**config.mk**
```make
export PLATFORM = asap7
export DESIGN_NAME = fp_vector_adder_arbiter_flat
export DESIGN_NICKNAME = d
export VERILOG_FILES = /design/src/rtl/fp_vector_adder_arbiter_if.sv /design/src/rtl/fp_vector_adder_arbiter.sv /design/src/flat_wrapper.sv
export SDC_FILE = /design/constraint.sdc
export NUM_CORES = 2
export LEC_CHECK = 0
export BUFFER_PORTS_ARGS = -buffer_cell BUFx3_ASAP7_75t_R
export CAP_MARGIN = 20
export CORE_AREA = 1 1 54.7 54.9
export CORNER = BC
export CTS_CLUSTER_SIZE = 16
export DETAILED_ROUTE_END_ITERATION = 16
export DIE_AREA = 0 0 55.7 55.9
export GPL_ROUTABILITY_DRIVEN = 0
export SYNTH_ARGS = -nofsm -noshare
export SYNTH_HDL_FRONTEND = slang
export SYNTH_SLANG_ARGS = --single-unit
```
**constraint.sdc**
```tcl
# times in ps, capacitances in fF
create_clock -name clk -period 1100 [get_ports clk]
set_clock_uncertainty 20 [all_clocks]
set_input_delay 275 -clock clk [delete_from_list [all_inputs] [get_ports clk]]
set_output_delay 275 -clock clk [all_outputs]
set_load 1 [all_outputs]
```
**src/rtl/fp_vector_adder_arbiter_if.sv**
```systemverilog
// Bus bundle between the requesters, the shared vector adder and the arbiter.
// The arbiter takes the slave modport; the requester/adder side takes master.
interface fp_vector_adder_arbiter_if #(
    parameter int WIDTH      = 32,
    parameter int NUM_INPUTS = 5,
    parameter int NUM_REQ    = 3
);
    localparam int VW = WIDTH * NUM_INPUTS;

    logic [NUM_REQ-1:0]    req_valid;
    logic [NUM_REQ*VW-1:0] req_a;
    logic [NUM_REQ*VW-1:0] req_b;
    logic [NUM_REQ-1:0]    req_grant;
    logic [VW-1:0]         add_a;
    logic [VW-1:0]         add_b;
    logic                  add_ready;
    logic [VW-1:0]         add_o;
    logic                  add_valid;
    logic [VW-1:0]         res_o;
    logic [NUM_REQ-1:0]    res_valid;
    logic                  err;

    modport master (
        output req_valid, req_a, req_b, add_o, add_valid,
        input  req_grant, add_a, add_b, add_ready, res_o, res_valid, err
    );

    modport slave (
        input  req_valid, req_a, req_b, add_o, add_valid,
        output req_grant, add_a, add_b, add_ready, res_o, res_valid, err
    );
endinterface

```
**src/rtl/fp_vector_adder_arbiter.sv**
```systemverilog
// Round-robin sharing of one pipelined vector adder among NUM_REQ requesters;
// an in-order tag FIFO routes each returning result to the requester that issued it.
module fp_vector_adder_arbiter #(
    parameter int WIDTH      = 32,
    parameter int NUM_INPUTS = 5,
    parameter int NUM_REQ    = 3,
    parameter int LATENCY    = 11
) (
    input  logic                      clk,
    input  logic                      rst,
    fp_vector_adder_arbiter_if.slave  bus
);
    localparam int VW    = WIDTH * NUM_INPUTS;
    localparam int DEPTH = LATENCY + 1;
    localparam int PTR_W = (DEPTH > 1) ? $clog2(DEPTH) : 1;
    localparam int CNT_W = $clog2(DEPTH + 1);
    localparam int ID_W  = $clog2(NUM_REQ);
    localparam int IDX_W = ID_W + 1;

    logic [ID_W-1:0]    rr_ptr_q, rr_ptr_d;
    logic               add_ready_q, add_ready_d;
    logic [VW-1:0]      add_a_q, add_a_d;
    logic [VW-1:0]      add_b_q, add_b_d;
    logic [VW-1:0]      res_o_q, res_o_d;
    logic [NUM_REQ-1:0] res_valid_q, res_valid_d;
    logic               err_q, err_d;
    logic [PTR_W-1:0]   wr_ptr_q, wr_ptr_d;
    logic [PTR_W-1:0]   rd_ptr_q, rd_ptr_d;
    logic [CNT_W-1:0]   count_q, count_d;
    logic [ID_W-1:0]    fifo_q [DEPTH];

    logic               grant_any;
    logic [ID_W-1:0]    grant_id;
    logic [IDX_W-1:0]   scan_idx;
    logic [NUM_REQ-1:0] grant;
    logic               fifo_empty;
    logic               fifo_full;
    logic               pop_valid;
    logic               bypass;
    logic               spurious;
    logic               overflow;
    logic               do_write;
    logic               do_read;
    logic [ID_W-1:0]    pop_tag;

    // Grants are suppressed while reset is held so nothing is accepted that would be lost.
    always_comb begin
        grant_any = 1'b0;
        grant_id  = '0;
        scan_idx  = '0;
        if (!rst) begin
            for (int i = 0; i < NUM_REQ; i++) begin
                scan_idx = {1'b0, rr_ptr_q} + IDX_W'(i);
                if (scan_idx >= IDX_W'(NUM_REQ)) begin
                    scan_idx = scan_idx - IDX_W'(NUM_REQ);
                end
                if (!grant_any && bus.req_valid[scan_idx[ID_W-1:0]]) begin
                    grant_any = 1'b1;
                    grant_id  = scan_idx[ID_W-1:0];
                end
            end
        end
        grant = grant_any ? (NUM_REQ'(1) << grant_id) : '0;
    end

    always_comb begin
        rr_ptr_d    = rr_ptr_q;
        add_ready_d = grant_any;
        add_a_d     = add_a_q;
        add_b_d     = add_b_q;
        if (grant_any) begin
            rr_ptr_d = (grant_id == ID_W'(NUM_REQ - 1)) ? '0 : grant_id + 1'b1;
            add_a_d  = bus.req_a[grant_id*VW +: VW];
            add_b_d  = bus.req_b[grant_id*VW +: VW];
        end
    end

    // A result arriving on an empty FIFO in the same cycle as a push takes the
    // pushed tag directly; without a push it is a protocol error and is ignored.
    always_comb begin
        fifo_empty = (count_q == '0);
        fifo_full  = (count_q == CNT_W'(DEPTH));
        pop_valid  = bus.add_valid && (!fifo_empty || grant_any);
        bypass     = bus.add_valid && fifo_empty && grant_any;
        spurious   = bus.add_valid && fifo_empty && !grant_any;
        overflow   = grant_any && fifo_full && !bus.add_valid;
        do_write   = grant_any && !overflow && !bypass;
        do_read    = pop_valid && !bypass;
        pop_tag    = fifo_empty ? grant_id : fifo_q[rd_ptr_q];

        wr_ptr_d = wr_ptr_q;
        rd_ptr_d = rd_ptr_q;
        count_d  = count_q;
        if (do_write) begin
            wr_ptr_d = (wr_ptr_q == PTR_W'(DEPTH - 1)) ? '0 : wr_ptr_q + 1'b1;
        end
        if (do_read) begin
            rd_ptr_d = (rd_ptr_q == PTR_W'(DEPTH - 1)) ? '0 : rd_ptr_q + 1'b1;
        end
        if (do_write && !do_read) begin
            count_d = count_q + 1'b1;
        end else if (!do_write && do_read) begin
            count_d = count_q - 1'b1;
        end

        res_o_d     = res_o_q;
        res_valid_d = '0;
        if (pop_valid) begin
            res_o_d     = bus.add_o;
            res_valid_d = NUM_REQ'(1) << pop_tag;
        end
        err_d = err_q || spurious || overflow;
    end

    always_ff @(posedge clk or posedge rst) begin
        if (rst) begin
            rr_ptr_q    <= '0;
            add_ready_q <= 1'b0;
            add_a_q     <= '0;
            add_b_q     <= '0;
            res_o_q     <= '0;
            res_valid_q <= '0;
            err_q       <= 1'b0;
            wr_ptr_q    <= '0;
            rd_ptr_q    <= '0;
            count_q     <= '0;
        end else begin
            rr_ptr_q    <= rr_ptr_d;
            add_ready_q <= add_ready_d;
            add_a_q     <= add_a_d;
            add_b_q     <= add_b_d;
            res_o_q     <= res_o_d;
            res_valid_q <= res_valid_d;
            err_q       <= err_d;
            wr_ptr_q    <= wr_ptr_d;
            rd_ptr_q    <= rd_ptr_d;
            count_q     <= count_d;
        end
    end

    // Tag storage needs no reset: only entries between the pointers are ever read.
    always_ff @(posedge clk) begin
        if (do_write) begin
            fifo_q[wr_ptr_q] <= grant_id;
        end
    end

    assign bus.req_grant = grant;
    assign bus.add_a     = add_a_q;
    assign bus.add_b     = add_b_q;
    assign bus.add_ready = add_ready_q;
    assign bus.res_o     = res_o_q;
    assign bus.res_valid = res_valid_q;
    assign bus.err       = err_q;
endmodule

```
**src/flat_wrapper.sv**
```systemverilog
// flat-port wrapper written by rule: the top's interface ports become plain ports
module fp_vector_adder_arbiter_flat 
#(
    parameter int WIDTH      = 32,
    parameter int NUM_INPUTS = 5,
    parameter int NUM_REQ    = 3,
    parameter int LATENCY    = 11
)
  (clk, rst, bus_req_valid, bus_req_a, bus_req_b, bus_add_o, bus_add_valid, bus_req_grant, bus_add_a, bus_add_b, bus_add_ready, bus_res_o, bus_res_valid, bus_err);
  fp_vector_adder_arbiter_if #(.WIDTH(WIDTH), .NUM_INPUTS(NUM_INPUTS), .NUM_REQ(NUM_REQ)) bus_i ();
  input  logic clk;
  input  logic rst;
  input wire logic [$bits(bus_i.req_valid)-1:0] bus_req_valid;
  input wire logic [$bits(bus_i.req_a)-1:0] bus_req_a;
  input wire logic [$bits(bus_i.req_b)-1:0] bus_req_b;
  input wire logic [$bits(bus_i.add_o)-1:0] bus_add_o;
  input wire logic [$bits(bus_i.add_valid)-1:0] bus_add_valid;
  output wire logic [$bits(bus_i.req_grant)-1:0] bus_req_grant;
  output wire logic [$bits(bus_i.add_a)-1:0] bus_add_a;
  output wire logic [$bits(bus_i.add_b)-1:0] bus_add_b;
  output wire logic [$bits(bus_i.add_ready)-1:0] bus_add_ready;
  output wire logic [$bits(bus_i.res_o)-1:0] bus_res_o;
  output wire logic [$bits(bus_i.res_valid)-1:0] bus_res_valid;
  output wire logic [$bits(bus_i.err)-1:0] bus_err;
  assign bus_i.req_valid = bus_req_valid;
  assign bus_i.req_a = bus_req_a;
  assign bus_i.req_b = bus_req_b;
  assign bus_i.add_o = bus_add_o;
  assign bus_i.add_valid = bus_add_valid;
  assign bus_req_grant = bus_i.req_grant;
  assign bus_add_a = bus_i.add_a;
  assign bus_add_b = bus_i.add_b;
  assign bus_add_ready = bus_i.add_ready;
  assign bus_res_o = bus_i.res_o;
  assign bus_res_valid = bus_i.res_valid;
  assign bus_err = bus_i.err;
  fp_vector_adder_arbiter #(.WIDTH(WIDTH), .NUM_INPUTS(NUM_INPUTS), .NUM_REQ(NUM_REQ), .LATENCY(LATENCY)) u_core (.clk(clk), .rst(rst), .bus(bus_i));
endmodule
```
==> Yosys cells after proc, flatten, opt, wreduce, memory -nomap -nowiden <==
Memories as Yosys holds them, arrays and structs flattened.
Index checks and enable logic that the tools add are counted.
{ "word_totals": {"regBits": 499, "ram_bits": 24, "in_bits": 1126, "elab_cells": 95, "n_memories": 1} }
{ "op_classes": {"add_sub_neg": 10, "mul": 1, "order_cmp": 6, "n_eq_ne": 4, "n_shift": 4, "mux": 32, "reduce_logical": 27} }
{ "mem_list": {"columns": ["name", "words", "word_bits", "read_ports", "rd_ports_with_merged_regs", "write_ports", "line_no", "text"], "rows": [
  ["u_core.fifo_q", 12, 2, 1, 0, 1, "fp_vector_adder_arbiter.sv:30", "logic [ID_W-1:0] fifo_q [DEPTH];"]
]} }
{ "ops": {"columns": ["cell", "n"], "rows": [
  ["indexed part select 480 x 11 -> 160 bit", 2],
  ["two-way mux 2 bit", 12],
  ["two-way mux 4 bit", 4],
  ["logical AND 1 bit", 13],
  ["adder 4 x 1 -> 4 bit, second input constant", 3],
  ["== test 4 bit, second input constant", 3],
  ["two-way mux 1 bit", 11],
  ["zero test 1 bit", 9],
  ["< comparator 2 x 3 -> 1 bit, second input constant", 3],
  ["binary-select mux 1 bit (select 2 bit)", 3],
  [">= comparator 3 x 2 -> 1 bit, second input constant", 2],
  ["two-way mux 3 bit", 2],
  ["<< shifter 1 x 2 -> 3 bit, first input constant", 2],
  ["subtractor 2 bit, second input constant", 3],
  ["multiplier 2 x 3 -> 5 bit, second input constant", 1],
  ["zero test 4 bit", 1],
  ["subtractor 4 x 1 -> 4 bit, second input constant", 1],
  ["adder 2 x 1 -> 3 bit, second input constant", 1],
  ["adder 2 x 2 -> 3 bit, second input constant", 1],
  ["logical OR 1 bit", 3],
  ["adder 2 x 1 -> 2 bit, second input constant", 1],
  ["== test 2 bit, second input constant", 1],
  [">= comparator 2 bit, second input constant", 1],
  ["nonzero test 2 bit", 1]
]} }

==> Depth between registers and ports, before layout <==
{ "depth": {"word_depth": 24, "ltp_mapped": 9, "mapped_depth_nobuf": 8} }

==> Worst setup path after synthesis <==
Ideal clock, no wire load.
{ "synth_timing": {"path_type": "input -> output", "start": "input port rst", "end": "output port bus_req_grant[1]", "t_arrival_ps": 836.2, "required_ps": 805.0, "setup_slack_ps": -31.2, "cell_stages": 8, "path_buffers": 4, "path_cell_list": "INVx3 -> OA211x2 -> BUFx6f -> NAND2x2 -> BUFx6f -> BUFx6f -> INVx3 -> BUFx4f"} }
{ "synth_via": {"elab_chain_len": 3, "word_cells_on_any_way": 4} }
{ "synth_lines": {"columns": ["item", "line_no", "text"], "rows": [
  ["from (decl)", "flat_wrapper.sv:12", "input logic rst;"],
  ["two-way mux 2 bit", "fp_vector_adder_arbiter.sv:51", "if (!rst) begin"],
  ["<< shifter 1 x 2 -> 3 bit", "fp_vector_adder_arbiter.sv:63", "grant = grant_any ? (NUM_REQ'(1) << grant_id) : '0;"],
  ["two-way mux 3 bit *", "fp_vector_adder_arbiter.sv:63", null],
  ["to (decl)", "flat_wrapper.sv:18", "output wire logic [$bits(bus_i.req_grant)-1:0] bus_req_grant;"]
]} }
Mark *: on every way between the ends. The rest lies on a longest branch, timed or not.

==> Worst setup path in the final report <==
{ "layout_timing": {"start": "input port rst", "end": "output port bus_req_grant[0]"} }
Same word-level chain as after synthesis.

==> summary.txt <==
Critical path
  – Reg2reg path depth: 8
  – Critical R2R Launch: u_core.rr_ptr_q[1]
  – Critical path class: input pin to primary output
  – Critical path destination: bus_req_grant[0]
  – Critical path origin: rst
  – Setup crit end kind: primary output
  – Worst Path Arrival: 514 ps
  – Worst reg2reg setup slack: around 570 ps
  – CP Launch Type: input pin
  – Critical path required time: between 800 and 900 ps
  – Crit path max fanout: 60
  – FF-to-FF End: u_core.bus.add_a[68]

Logic synthesis
  – Area leader, netlist: DFFASRHQNx1
  – Ys flop type: DFFASRHQNx1
  – Yosys Warn Count: 1
  – Synth area leaders: DFFASRHQNx1, AO21x1, AO22x2
  – Post-synth top area share: a little over two fifths
  – Async SR Flop Fraction: a little over nine tenths
  – Mapped Avg Cell Area: between 0.1 and 0.15 um2
  – Sequential share of the synthesized area: 44.1%
  – Post-synthesis cell area: between 400 and 500 um2
  – Netlist cell types: 34
  – FF+latch count, synth: 523
  – Synth Instances: around 3.4k

Timing
  – Slew margin rel.: -6.69%
  – Final-report max-slew violation count: 38
  – Final Setup Violations: 0
  – Crit path time final: slightly above 800 ps
  – Final hold vios: 0
  – Worst-Margin Slew: between 300 and 400 ps
  – RSZ-0062 raised after global routing: no
  – Period utilization: about three quarters
  – PnR worst setup slack: about 290 ps
  – Setup TNS: 0 ps
  – Fmax: 1.24 GHz

Clock tree
  – CTS Hold Bufs: 0
  – Clock Tree Buf Depth: 3
  – CTS Sinks: between 500 and 600
  – Reg clk slew, reported paths: ~11 ps
  – CTS resizes: 0
  – Worst skew pair latency: approximately 79 ps
  – Root buffer cell: BUFx16f
  – CTS Buf Count: 39
  – CTS HTree Levels: 2
  – Clock tree from TritonCTS: built
  – Setup Buffers After CTS: 0

Cells and area
  – Register Area: 196 um2
  – Final net count: around 6.4k
  – Most frequent cells in the layout: BUFx3, AO21x1, INVx1, DFFASRHQNx1, TIEHIx1
  – Most common cell after layout, fill and taps aside: BUFx3
  – Share of cells above drive strength 1: between 40% and 50%
  – N_diodes: 0
  – Area growth syn-to-layout: 41.0%
  – Area taken by multi-input logic gates: ~200 um2
  – Final-layout fill cell count: approximately 12k
  – Post-layout util: a little over a fifth
  – Final non-filler cell total: between 5k and 6k

Route
  – Total Wirelength: ~28000 um
  – WL/cell: 4.80 um
  – Vias/cell: ~7.4
  – Remaining DRCs: 0
  – DR pass1 iterations: 4
  – Vias: around 44k
  – Antenna-violating nets left: 0
  – Initial DRC Count: slightly below 900

Pwr
  – Pint: 2.02 mW
  – Sequential share of power: around 32%
  – Clk pwr share: between 20% and 30%
  – Total Power: around 3 mW
  – Logic pwr share: roughly two fifths
  – P_sw: ~970 uW
  – P per Cell Area: roughly 4800 mW/mm2
  – Leakage: around 340 nW
  – Sw frac: 32.3%
  – VDD IR max: 2.53 mV

Placed design
  – Placed wire-length estimate: 24300 um
  – Post-Place Cells: 5867
  – Post-place setup slack: slightly below 300 ps
  – Port bufs: roughly 1.6k

Worst hold path
  – Worst Hold Class: flop to flop

Run status
  – Violations in the final reports: max-slew violations
  – Status: complete, but fails checks

Die
  – Num rows: 199
  – Die H: between 50 and 60 um
  – Core footprint: 0.00288 mm2
  – Die area: about 0.0031 mm2
  – Die width: approximately 56 um
  – Ports: 1614
  – Initial Util: 15.5%

Job
  – Max-cap violation count: 0

Global routing
  – Number of global-route vias before repair: between 30k and 40k
  – Largest net degree at the start of global routing: approximately 110
  – Grt ovf: 0
  – Total GRT Usage: about a tenth
  – First-pass GRT wire length: approximately 36000 um
worst min path at each step:
stage,slack [ps],cells past startpoint,endpoint,start
6_report,19,1,u_core.bus.err,u_core.bus.err
5_1_grt,20,1,u_core.bus.err,u_core.bus.err
3_5_place_dp,18,1,u_core.bus.err,u_core.bus.err
2_1_floorplan,16,1,u_core.bus.err,u_core.bus.err
4_1_cts,16,2,u_core.rd_ptr_q[2],u_core.rd_ptr_q[3]
3_3_place_gp,18,1,u_core.bus.err,u_core.bus.err
cells in the mapped netlist, types with 5 or more instances:
library cell  count
AO21x1          669
INVx1           503
DFFASRHQNx1     499
AND3x1          330
OR2x2           316
AO22x2          283
BUFx2           191
NAND2x1         182
OA21x2          163
BUFx3            91
AO22x1           30
NOR2x1           29
DFFHQNx1         24
AND2x2           13
AND4x1            9
OA211x2           8
AO222x2           7
BUFx6f            7
OR3x1             7
AOI21x1           5
XNOR2x2           5
registers in the layout, indices dropped and copies added (netlist names):
register / flops
u_core.bus.err: 1
u_core.count_q: 4
u_core.rr_ptr_q: 2
u_core.bus.add_ready: 1
u_core.bus.add_b: 160
u_core.wr_ptr_q: 4
u_core.bus.add_a: 160
u_core.bus.res_o: 160
u_core.fifo_q: 24
u_core.rd_ptr_q: 4
u_core.bus.res_valid: 3
per-layer routing:
layer / vias to the layer above / routed length (um) / GRT usage [%]
M4: 1104 / 5140 / 8.51
M2: 23700 / 8360 / 18.5
M5: 40 / 2970 / 6.39
M1: 14600 / - / -
M3: 4074 / 11800 / 18.5
M7: - / 0 / 0
M6: 6 / 174 / 0.590
kinds of logic after synthesis:
| group | Yosys count | synth area share [%] |
|---|---|---|
| AOI/OAI and AO/OA | 1173 | 27.9 |
| xor gates and xnor gates | 5 | 0.180 |
| DFF | 523 | 44.1 |
| and+or+nand+nor | 893 | 17.6 |
| buffers and inverters | 798 | 10.2 |
| adders and majority gates | 1 | 0.0458 |
| other | 1 | 0.00982 |
power groups by stage:
stage | clock, mW | sequential [mW] | combinational, mW
final | 0.803 | 0.967 | 1.22
after global routing | 0.835 | 0.975 | 1.27
after CTS | 0.816 | 0.967 | 1.22
after detailed placement | 0 | 0.980 | 1.21
after global placement | 0 | 0.979 | 1.21
after floorplan | 0 | 0.966 | 0.716
layout make-up:
class / count / area share (%)
Multi-Input combinational cell: 2072 / 32.5
Sequential cell: 523 / 31.3
Timing Repair Buffer: 1667 / 23.4
Inverter: 507 / 3.57
Tie cell: 499 / 3.48
Clock buffer: 50 / 2.89
Tap cell: 599 / 2.78
Clock inverter: 4 / 0.207
per-stage QoR:
step	cell area [um2]	hold slack, ps
2_1_floorplan	467	15.9
3_3_place_gp	608	17.8
3_5_place_dp	608	17.5
4_1_cts	628	16.1
5_1_grt	628	20.3
6_report	628	18.5
critical path, stage by stage:
cell,delay [ps]
BUFx3,16
INVx11,7
BUFx3,35
OA211x2,89
AND2x2,44
BUFx3,15
Power figures use the tool's default switching activity.
